**src/rtl/lc3_int_pkg.sv**
```systemverilog
// Shared types and constants for the LC-3 interrupt/exception entry sequencer.
package lc3_int_pkg;

   typedef enum logic [2:0] {
      ST_IDLE,
      ST_SWAP,
      ST_PUSH_PSR,
      ST_PUSH_PC,
      ST_READ_TBL,
      ST_FINISH
   } state_t;

   localparam logic [1:0] VM_DEV  = 2'b00;
   localparam logic [1:0] VM_PRIV = 2'b01;
   localparam logic [1:0] VM_OPC  = 2'b10;

   localparam int PSR_U     = 15;
   localparam int PSR_PL_HI = 10;
   localparam int PSR_PL_LO = 8;

   localparam logic [7:0] VEC_PRIV = 8'h00;
   localparam logic [7:0] VEC_OPC  = 8'h01;

endpackage

```
**src/rtl/int_arbiter.sv**
```systemverilog
// Combinational choice between opcode exception, privilege exception and
// device interrupt at an instruction boundary.
module int_arbiter
   import lc3_int_pkg::*;
(
   input  logic       instr_boundary,
   input  logic [2:0] int_priority,
   input  logic       priv_exc,
   input  logic       opc_exc,
   input  logic [2:0] cur_pl,
   output logic       accept,
   output logic [1:0] vector_mux,
   output logic [2:0] new_pl
);

   always_comb begin
      accept     = 1'b0;
      vector_mux = VM_DEV;
      new_pl     = cur_pl;
      if (opc_exc) begin
         accept     = instr_boundary;
         vector_mux = VM_OPC;
      end else if (priv_exc) begin
         accept     = instr_boundary;
         vector_mux = VM_PRIV;
      end else if (int_priority > cur_pl) begin
         // priority 0 can never exceed a level, so "no request" is never taken
         accept     = instr_boundary;
         new_pl     = int_priority;
      end
   end

endmodule

```
**src/rtl/int_entry_seq.sv**
```systemverilog
// LC-3 interrupt/exception entry: stack swap, push PSR and PC, fetch the
// service address from the vector table, then load PC, R6 and PSR together.
module int_entry_seq
   import lc3_int_pkg::*;
#(
   parameter int            DW         = 16,
   parameter logic [DW-1:0] TABLE_BASE = 16'h0100
) (
   input  logic          clk,
   input  logic          reset,
   input  logic          instr_boundary,
   input  logic [2:0]    int_priority,
   input  logic          priv_exc,
   input  logic          opc_exc,
   input  logic [7:0]    vector,
   output logic [1:0]    vector_mux,
   output logic          ld_vector,
   input  logic [DW-1:0] psr,
   input  logic [DW-1:0] pc,
   input  logic [DW-1:0] r6,
   input  logic [DW-1:0] saved_ssp,
   output logic          mem_req,
   output logic          mem_we,
   output logic [DW-1:0] mem_addr,
   output logic [DW-1:0] mem_wdata,
   input  logic [DW-1:0] mem_rdata,
   input  logic          mem_ready,
   output logic [DW-1:0] saved_usp_out,
   output logic          ld_saved_usp,
   output logic [DW-1:0] r6_out,
   output logic          ld_r6,
   output logic [DW-1:0] psr_out,
   output logic          ld_psr,
   output logic [DW-1:0] pc_out,
   output logic          ld_pc,
   output logic          busy
);

   localparam logic [DW-1:0] ONE = 1;
   localparam logic [DW-1:0] TWO = 2;

   state_t        state, state_nxt;
   logic [DW-1:0] sp, psr_snap, pc_snap, tgt, psr_new;
   logic [2:0]    pl_snap;

   logic          arb_boundary, accept;
   logic [1:0]    arb_mux;
   logic [2:0]    arb_pl;

   assign arb_boundary = instr_boundary && (state == ST_IDLE) && !reset;

   int_arbiter u_arb (
      .instr_boundary (arb_boundary),
      .int_priority   (int_priority),
      .priv_exc       (priv_exc),
      .opc_exc        (opc_exc),
      .cur_pl         (psr[PSR_PL_HI:PSR_PL_LO]),
      .accept         (accept),
      .vector_mux     (arb_mux),
      .new_pl         (arb_pl)
   );

   always_comb begin
      psr_new                      = psr_snap;
      psr_new[PSR_U]               = 1'b0;
      psr_new[PSR_PL_HI:PSR_PL_LO] = pl_snap;
   end

   always_ff @(posedge clk) begin
      if (reset) begin
         state    <= ST_IDLE;
         sp       <= '0;
         psr_snap <= '0;
         pc_snap  <= '0;
         pl_snap  <= '0;
         tgt      <= '0;
      end else begin
         state <= state_nxt;
         if (state == ST_IDLE && accept) begin
            psr_snap <= psr;
            pc_snap  <= pc;
            pl_snap  <= arb_pl;
         end
         if (state == ST_SWAP)
            sp <= psr_snap[PSR_U] ? saved_ssp : r6;
         if (state == ST_READ_TBL && mem_ready)
            tgt <= mem_rdata;
      end
   end

   always_comb begin
      state_nxt     = state;
      ld_vector     = 1'b0;
      vector_mux    = VM_DEV;
      mem_req       = 1'b0;
      mem_we        = 1'b0;
      mem_addr      = '0;
      mem_wdata     = '0;
      saved_usp_out = '0;
      ld_saved_usp  = 1'b0;
      r6_out        = '0;
      ld_r6         = 1'b0;
      psr_out       = '0;
      ld_psr        = 1'b0;
      pc_out        = '0;
      ld_pc         = 1'b0;
      busy          = 1'b0;
      // while reset is held every output stays quiet, even mid-sequence
      if (!reset) begin
         busy = (state != ST_IDLE);
         case (state)
            ST_IDLE: begin
               if (accept) begin
                  ld_vector  = 1'b1;
                  vector_mux = arb_mux;
                  state_nxt  = ST_SWAP;
               end
            end
            ST_SWAP: begin
               if (psr_snap[PSR_U]) begin
                  ld_saved_usp  = 1'b1;
                  saved_usp_out = r6;
               end
               state_nxt = ST_PUSH_PSR;
            end
            ST_PUSH_PSR: begin
               mem_req   = 1'b1;
               mem_we    = 1'b1;
               mem_addr  = sp - ONE;
               mem_wdata = psr_snap;
               if (mem_ready) state_nxt = ST_PUSH_PC;
            end
            ST_PUSH_PC: begin
               mem_req   = 1'b1;
               mem_we    = 1'b1;
               mem_addr  = sp - TWO;
               mem_wdata = pc_snap;
               if (mem_ready) state_nxt = ST_READ_TBL;
            end
            ST_READ_TBL: begin
               mem_req  = 1'b1;
               mem_addr = TABLE_BASE | {{(DW-8){1'b0}}, vector};
               if (mem_ready) state_nxt = ST_FINISH;
            end
            ST_FINISH: begin
               ld_pc     = 1'b1;
               pc_out    = tgt;
               ld_r6     = 1'b1;
               r6_out    = sp - TWO;
               ld_psr    = 1'b1;
               psr_out   = psr_new;
               state_nxt = ST_IDLE;
            end
            default: state_nxt = ST_IDLE;
         endcase
      end
   end

endmodule

```
**config.mk**
```make
export PLATFORM = ihp-sg13g2
export DESIGN_NAME = int_entry_seq
export DESIGN_NICKNAME = d
export VERILOG_FILES = /design/src/rtl/lc3_int_pkg.sv /design/src/rtl/int_arbiter.sv /design/src/rtl/int_entry_seq.sv
export SDC_FILE = /design/constraint.sdc
export NUM_CORES = 1
export LEC_CHECK = 0
export ABC_AREA = 1
export BUFFER_PORTS_ARGS = -buffer_cell sg13g2_buf_2
export CORE_MARGIN = 25
export CORE_UTILIZATION = 47
export DETAILED_ROUTE_END_ITERATION = 7
export PLACE_DENSITY = 0.77
export REMOVE_ABC_BUFFERS = 1
export SLEW_MARGIN = 20
export SYNTH_ARGS = -nofsm -noshare
export SYNTH_HDL_FRONTEND = slang
export SYNTH_SLANG_ARGS = --single-unit
export TNS_END_PERCENT = 20
```
**constraint.sdc**
```tcl
create_clock -name clk -period 1.75 [get_ports clk]
set_input_delay 0.35 -clock clk [delete_from_list [all_inputs] [get_ports clk]]
set_output_delay 0.35 -clock clk [all_outputs]
set_load 0.005 [all_outputs]
```
==> flow_summary.toml, run 1 <==
[die]
start_util = 0.486
die_w_um = 182
fp-row-count = 34
die-area_um2 = 33200
core_um2 = 16900
nWellTaps = 0
ios = 203
die_h_um = 182

[grt]
grt_overflow = 0
antenna_found_initial = 0
grt_first_pass_wirelength_um = 36000
grt_max_degree = 17
grt_pass1_vias = 5196
grt_usage = 0.0959

[outcome]
violations = "fanout limit, setup timing"
status = "finished, violations left"

[yosys]
synth_comb_area_leader = "simple AND/OR/NAND/NOR gates"
ys_types = 30
syn_area_per_cell_um2 = 12.5
muxShareOfSynthArea = 0
synth-simple-area-share = 0.237
synth_common_cells = "nor2_1 (104), o21ai_1 (93), inv_1 (92)"
synth_top_area_share = 0.417
yosysSeqAreaShare = 0.417
ys_warn_count = 1
yosys_most_used_dff = "dfrbpq_1"
ys_seq_elements = 70
synth_area_um2 = 8220
synthTopCellsByArea = "dfrbpq_1 (42%), o21ai_1 (10%), nor2_1 (9.2%), a21oi_1 (7.7%), nand2_1 (6.8%)"
synthCells = 655
synth_compound_area_frac = 0.215
synth.most_common_cell = "nor2_1"
yosysTopAreaCell = "dfrbpq_1"
synth_xor_xnor_area_share = 0.0141

[drt]
drc_errors = 0
vias = 5301
viasPerCell = 5.22
dr.pass1.iters = 4
ant_nets = 0
wire_per_inst_um = 24.0
routed_wl_um = 24400
dr.first_iter.drc_count = 326

[critical_path]
critical-path-max-stage-delay_ns = 0.19
required_ns = 1.40
critical_path_buf_inv_count = 2
crit_type = "reg2out"
start_kind = "register"
critPathTopFamily = "simple AND/OR/NAND/NOR gates"
arrival_ns = 1.49
crit_chain = "nor2_2 > nand2_2 > nor2_2 > nand2_2 > nand2b_1 > inv_1 > o21ai_1 > a21oi_2 > buf_2"
crit_slowest_cell = "dfrbpq_2"
end_kind = "output port"
crit_path_max_fanout = 5

[timing]
fin_worst_skew_ns = 0.00521
finalSetupViolations = 13
worst_slack_ns = -0.0851
max_slew_margin = 0.901
min_period_over_period = 1.05
drv_fanout = 1
rsz0062_at_grt = "yes"
drv_slew = 0
timing_worst_slew_pin_value_ns = 0.248
max_freq_ghz = 0.545
hold_violations = 0
layout_min_cycle_time_ns = 1.84
holdWs_ns = 0.184

[clocking]
root_buffer = "buf_4"
cts.htree.levels = 4
cts_buffer_depth = 2
clock_latency_ns = 0.33
cts_buffers = 17
clk_pin_slew_ns = 0.03
cts.sinks = 70
ctsHoldBuffers = 0
cts_tree = "built"

[placement]
hpwl_um = 20000
globalplace.congestion = 0.583
placedCellCount = 949
io_buffers = 201
place_ws_ns = 0.183

[final_layout]
final_cells = 1015
layout.nets = 1104
syn_to_final_growth_pct = 40.9
diodes = 0
drive_gt1_frac = 0.293

[power_and_ir_drop]
power_switching_w = 0.00228
combPwrFrac = 0.406
p_seq_frac = 0.422
internal_power_w = 0.00452
p_total_w = 0.00680
power.density_nw_per_um2 = 587
switching_share = 0.335
ir_drop_mv = 7.89
leakage_nw = 392
pwr-share-clk = 0.172

[hold_path]
hold_path.class = "in2reg"

[run]
timing.max_cap.violations = 0
-- worst paths after layout --
path	end	start	slack [ns]	cells after the start
max	mem_addr[12]	sp[1]	-0.09	9
min	psr_snap[15]	psr[15]	0.18	3
max reg2reg	psr_snap[5]	state[0]	0.31	10
min reg2reg	tgt[5]	tgt[5]	0.29	2
-- worst reg2reg max path, delay by kind of cell, from the launching register on --
family | cells | stage delay, ns
AND/OR/NAND/NOR | 4 | 0.44
AO/OA/AOI/OAI | 2 | 0.18
buffers and inverters | 4 | 0.46
flip-flops | 1 | 0.23
-- routing by layer --
layer   up-vias  global-route usage  routed length (µm)
Metal1     2814                   -                   -
Metal2     2322               0.248               13200
Metal3      165               0.146               10300
Metal4        0             0.00107                 888
Metal5        -                   0                   0
-- kinds of logic (layout without fill, tap and decap cells) --
logic type | after synthesis | after routing
AOI/OAI and AO/OA | 188 | 188
xor gates and xnor gates | 8 | 8
DFF | 70 | 70
other | 2 | 71
and+or+nand+nor | 245 | 245
buffers and inverters | 142 | 433
-- sequential cells by signal (all words and copies together) (netlist names) --
signal    count
pc_snap      16
pl_snap       3
psr_snap     16
sp           16
state         3
tgt          16
-- placed cells by master, fill, tap and decap left out, drive strengths merged, types with 2 or more instances in the layout --
master  synthesis  routed
nor3            3       3
nand2b          6       6
o21ai          93      93
a221oi          4       4
a22oi          19      19
and3            2       2
nand3          28      28
inv           100     110
tiehi           1      70
nor2          111     111
nor2b           5       5
dfrbpq         70      70
and2            3       3
nand2          84      84
xnor2           7       7
buf            42     323
a21oi          71      71
nand4           3       3
-- through the flow --
stage / utilization / setup TNS, ns / cell area (µm²)
floorplan: - / -2.25 / 8350
global placement: 0.631 / 0 / 10700
detailed placement: 0.631 / 0 / 10700
CTS: 0.671 / -0.307 / 11300
global route: 0.685 / -2.93 / 11600
finish: 0.685 / -0.569 / 11600
-- repair_timing --
action / 4_1_cts / 5_1_grt
setup buffers: 24 / 16
pin swaps: 11 / 24
gates resized for setup: 18 / 35
endpoints found under the setup margin: 31 / 65
-- final cells by class --
type                            count  area, µm²
Clock buffer                       17        392
Clock inverter                     10       54.4
Fill cell                         909       5320
Inverter                          100        586
Multi-Input combinational cell    441       3950
Sequential cell                    70       3440
Tie cell                           71        515
Timing Repair Buffer              306       2650
-- power groups by stage --
stage               Combinational, W  Sequential (W)  Clock, W
global route                 0.00306         0.00290   0.00128
detailed placement           0.00224         0.00287         0
CTS                          0.00249         0.00286   0.00120
global placement             0.00218         0.00286         0
finish                       0.00276         0.00287   0.00117
floorplan                    0.00146         0.00285         0
No activity file was read; power rests on OpenSTA's default activity.
==> run 2: changes to the inputs <==
--- a/config.mk
+++ b/config.mk
@@ -8,9 +8,9 @@
 export ABC_AREA = 1
 export BUFFER_PORTS_ARGS = -buffer_cell sg13g2_buf_2
 export CORE_MARGIN = 25
-export CORE_UTILIZATION = 47
+export CORE_UTILIZATION = 30
 export DETAILED_ROUTE_END_ITERATION = 7
-export PLACE_DENSITY = 0.77
+export PLACE_DENSITY = 0.62
 export REMOVE_ABC_BUFFERS = 1
 export SLEW_MARGIN = 20
 export SYNTH_ARGS = -nofsm -noshare
==> run 2 against run 1 <==
Effect of this change: the flow still finishes with violations (fanout limit, setup timing); routed wire length rose by 4.6%; non-clock buffer count fell by 7; fmax rose by 4.5%.
==> flow_summary.toml, run 2 (same netlist as run 1, synthesis figures left out) <==
[die]
nWellTaps = 0
die-area_um2 = 46400
fp-row-count = 43
start_util = 0.307
ios = 203
die_h_um = 216
core_um2 = 26800
die_w_um = 216

[final_layout]
diodes = 0
layout_common_cells = "buf_2 (219), inv_1 (96), nor2_1 (96)"
final_common_cell = "buf_2"
syn_to_final_growth_pct = 44.9
layout.nets = 1097
fillers = 1774
final_cells = 1008
drive_gt1_frac = 0.299

[drt]
ant_nets = 0
viasPerCell = 5.08
dr.pass1.iters = 4
wire_per_inst_um = 25.3
metal2Wirelength_um = 13000
vias = 5116
metal3WireLength_um = 12000
dr_wl_metal4_um = 459
routed_wl_um = 25500
dr.first_iter.drc_count = 290
drc_errors = 0

[clocking]
ctsHoldBuffers = 0
cts.htree.levels = 4
cts_tree = "built"
cts.sinks = 70
cts_buffers = 17
clock_latency_ns = 0.30
clk_pin_slew_ns = 0.03
root_buffer = "buf_8"
cts_buffer_depth = 2

[critical_path]
r2r_start = "state[2]"
cp-startpoint = "sp[1]"
arrival_ns = 1.41
required_ns = 1.40
crit_type = "reg2out"
rrSetupSlack_ns = 0.32
start_kind = "register"
crit_path_max_fanout = 6
end_kind = "output port"

[timing]
fin_worst_skew_ns = 0.00673
max_slew_margin = 0.908
rsz0062_at_grt = "yes"
hold_violations = 0
worst_slack_ns = -0.00680
finalSetupViolations = 1
timing_worst_slew_pin_value_ns = 0.231
drv_slew = 0
max_freq_ghz = 0.569
min_period_over_period = 1.00
holdWs_ns = 0.218
drv_fanout = 1
layout_min_cycle_time_ns = 1.76

[run]
timing.max_cap.violations = 0

[power_and_ir_drop]
leakage_nw = 979
ir_drop_mv = 15.5
power.density_nw_per_um2 = 642
p_total_w = 0.00765

[hold_path]
hold_path.class = "in2reg"
hp-start = "pc[0]"

[grt]
grt_usage = 0.0719
top_usage_layer = "Metal2"
antenna_found_initial = 0
grt_max_degree = 17
grt_overflow = 0
grtUsagemetal2 = 0.170
grtUsagemetal4 = 0
grt_first_pass_wirelength_um = 36600
metal3_usage = 0.122
grt_pass1_vias = 5238

[placement]
place_ws_ns = 0.178
io_buffers = 201
hpwl_um = 21000
globalplace.congestion = 0.557
placedCellCount = 955

[outcome]
status = "finished, violations left"
violations = "fanout limit, setup timing"
-- run 2: changes by cell type in the layout (fill, tap and decap cells not counted), sizes merged --
cell  delta
buf      -7
-- run 2: power breakdown --
| part | switching [W] | internal, W | total [W] |
|---|---|---|---|
| sequential | 0.000163 | 0.00270 | 0.00286 |
| clock | 0.000605 | 0.00138 | 0.00199 |
| combinational | 0.00167 | 0.00113 | 0.00280 |
-- run 2: critical path: stages (launching register included) --
cell and delay, ns:
dfrbpq_2 0.19, nor2_2 0.10, nand3_1 0.16, nor3_2 0.13
buf_8 0.11, nand3_1 0.09, nand2_1 0.05, nand3_1 0.09
a21oi_2 0.09, buf_2 0.10
-- run 2: final timing paths --
kind	to	cells after the start
min reg2reg	tgt[2]	2
max	mem_addr[15]	9
max reg2reg	psr_snap[0]	9
min	pc_snap[0]	3
-- run 2: cell type report --
| cell class | count | area (µm²) | area share |
|---|---|---|---|
| Multi-Input combinational cell | 441 | 3930 | 0.330 |
| Timing Repair Buffer | 299 | 2640 | 0.222 |
| Inverter | 100 | 584 | 0.0491 |
| Tie cell | 71 | 515 | 0.0433 |
| Clock inverter | 10 | 54.4 | 0.00457 |
| Sequential cell | 70 | 3430 | 0.288 |
| Clock buffer | 17 | 749 | 0.0629 |
-- run 2: through the flow --
| step | area [µm²] | TNS [ns] | utilization |
|---|---|---|---|
| 2_1_floorplan | 8350 | -2.25 | - |
| 3_3_place_gp | 10800 | 0 | 0.402 |
| 3_5_place_dp | 10800 | 0 | 0.402 |
| 4_1_cts | 11800 | -0.0839 | 0.442 |
| 5_1_grt | 11900 | -1.45 | 0.445 |
| 6_report | 11900 | -0.00680 | 0.445 |
-- run 2: metal layers --
metal | vias to the layer above | part of all wire
Metal1 | 2796 | -
Metal5 | - | 0
Metal4 | 0 | 0.018
Metal3 | 71 | 0.47
Metal2 | 2249 | 0.51
-- run 2: what timing repair did --
action / CTS / global route
endpoints found under the setup margin: 27 / 59
pin swaps: 15 / 19
gates resized for setup: 10 / 34
setup buffers: 29 / 2
==> run 3: changes to the inputs <==
==> constraint.sdc (replaced) <==
create_clock -name clk -period 2 [get_ports clk]
set_input_delay 0.4 -clock clk [delete_from_list [all_inputs] [get_ports clk]]
set_output_delay 0.4 -clock clk [all_outputs]
set_load 0.005 [all_outputs]
==> run 3 against run 2 <==
Effect of this change: the run ends with fanout limit unresolved; clock power decreased by 13%; core utilization is 1.5 points lower; cell area shrank 3.3%.
==> flow_summary.toml, run 3 (same netlist as run 1, synthesis figures left out) <==
[outcome]
status = "finished, violations left"
violations = "fanout limit"

[timing]
rsz0062_at_grt = "yes"
max_freq_ghz = 0.526
fin_worst_skew_ns = 0.0140
finalSetupViolations = 0
worst_slack_ns = 0.0981
min_period_over_period = 0.951
timing_worst_slew_pin_value_ns = 0.214
max_slew_margin = 0.915
hold_violations = 0
holdWs_ns = 0.270
drv_slew = 0
drv_fanout = 1
layout_min_cycle_time_ns = 1.90

[die]
ios = 203
die_w_um = 216
core_um2 = 26800
fp-row-count = 43
die-area_um2 = 46400
nWellTaps = 0
die_h_um = 216
start_util = 0.307

[grt]
grt_max_degree = 17
grt_first_pass_wirelength_um = 36000
grt_usage = 0.0706
grt_pass1_vias = 5214
grt_overflow = 0
antenna_found_initial = 0

[drt]
dr.first_iter.drc_count = 194
dr.pass1.iters = 4
viasPerCell = 5.03
routed_wl_um = 24600
metal2Wirelength_um = 12800
drc_errors = 0
vias = 4929
dr_wl_metal4_um = 183
metal3WireLength_um = 11700
wire_per_inst_um = 25.1
ant_nets = 0

[clocking]
cts_tree = "built"
cts.sinks = 70
cts_buffer_depth = 2
clock_latency_ns = 0.30
cts.htree.levels = 4
clk_pin_slew_ns = 0.03
cts_buffers = 17
root_buffer = "buf_8"
ctsHoldBuffers = 0

[run]
timing.max_cap.violations = 0

[power_and_ir_drop]
ir_drop_mv = 7.95
leakage_nw = 1000
power.density_nw_per_um2 = 549
p_total_w = 0.00632

[critical_path]
crit_path_max_fanout = 5
required_ns = 1.60
arrival_ns = 1.50
end_kind = "output port"
crit_type = "reg2out"
start_kind = "register"

[placement]
dpl-instance-area_um2 = 10600
io_buffers = 201
place_ws_ns = 0.321
globalplace.congestion = 0.555
hpwl_um = 20500

[final_layout]
syn_to_final_growth_pct = 40.1
postLayoutCoreUtil = 0.430
diodes = 0
final_common_cell = "buf_2"
layout_common_cells = "buf_2 (205), nor2_1 (104), inv_1 (101)"
final_area_um2 = 11500
layout.nets = 1068
drive_gt1_frac = 0.258

[hold_path]
hold_path.class = "in2reg"
[run 3: cell count changes in the layout (fill, tap and decap cells not counted), moves of 3 or more]
cell	change
inv_1	+5
buf_8	-3
dfrbpq_2	-3
buf_2	-14
buf_1	-13
nand2_2	-10
nor2_1	+8
nand2_1	+10
dfrbpq_1	+3
a21oi_2	-4
nor2_2	-8
a21oi_1	+4
inv_2	-4
[run 3: report_power, final]
part	internal (W)	total [W]	switching, W
sequential	0.00235	0.00250	0.000146
clock	0.00121	0.00173	0.000519
combinational	0.000770	0.00209	0.00132
total	0.00434	0.00632	0.00198
[run 3: area by class of cell]
class / instances / area (µm²)
clock buffers: 17 / 749
multi-input cells: 441 / 3840
clock inverters: 10 / 54.4
inverters: 100 / 572
fillers: 1775 / 15200
tie cells: 71 / 515
repair buffers: 270 / 2360
flip-flops and latches: 70 / 3430
[run 3: worst paths after layout]
kind,slack (ns),end,cells past startpoint,startpoint
worst max register to register,0.54,state[0],10,state[2]
worst max-delay path,0.1,mem_addr[9],10,sp[1]
worst min-delay path,0.27,pc_snap[11],3,pc[11]
worst min register to register,0.29,tgt[0],2,tgt[0]
[run 3: metal layers]
metal / GRT usage / up-vias / share of wire
Metal2: 0.164 / 2166 / 0.52
Metal4: 0 / 0 / 0.0074
Metal5: 0 / - / 0
Metal1: - / 2730 / -
Metal3: 0.122 / 33 / 0.47
[run 3: stage by stage]
stage / instances / setup TNS [ns]
after floorplan: 682 / -0.151
after global placement: 945 / 0
after detailed placement: 945 / 0
after CTS: 972 / 0
after global routing: 979 / -0.0439
final: 979 / 0
[run 3: repair_timing]
item / CTS / global route
endpoints found under the setup margin: 0 / 17
resized for setup: 0 / 3
setup buffers: 0 / 7
[run 3: critical path: stages (launching register included)]
cell	delay, ns
dfrbpq_1	0.21
nor2_2	0.12
nand2_2	0.09
nor2_2	0.16
nand2_2	0.12
nor2_2	0.10
nand2_1	0.10
nand2_1	0.05
nand2_1	0.06
a21oi_1	0.08
buf_2	0.11
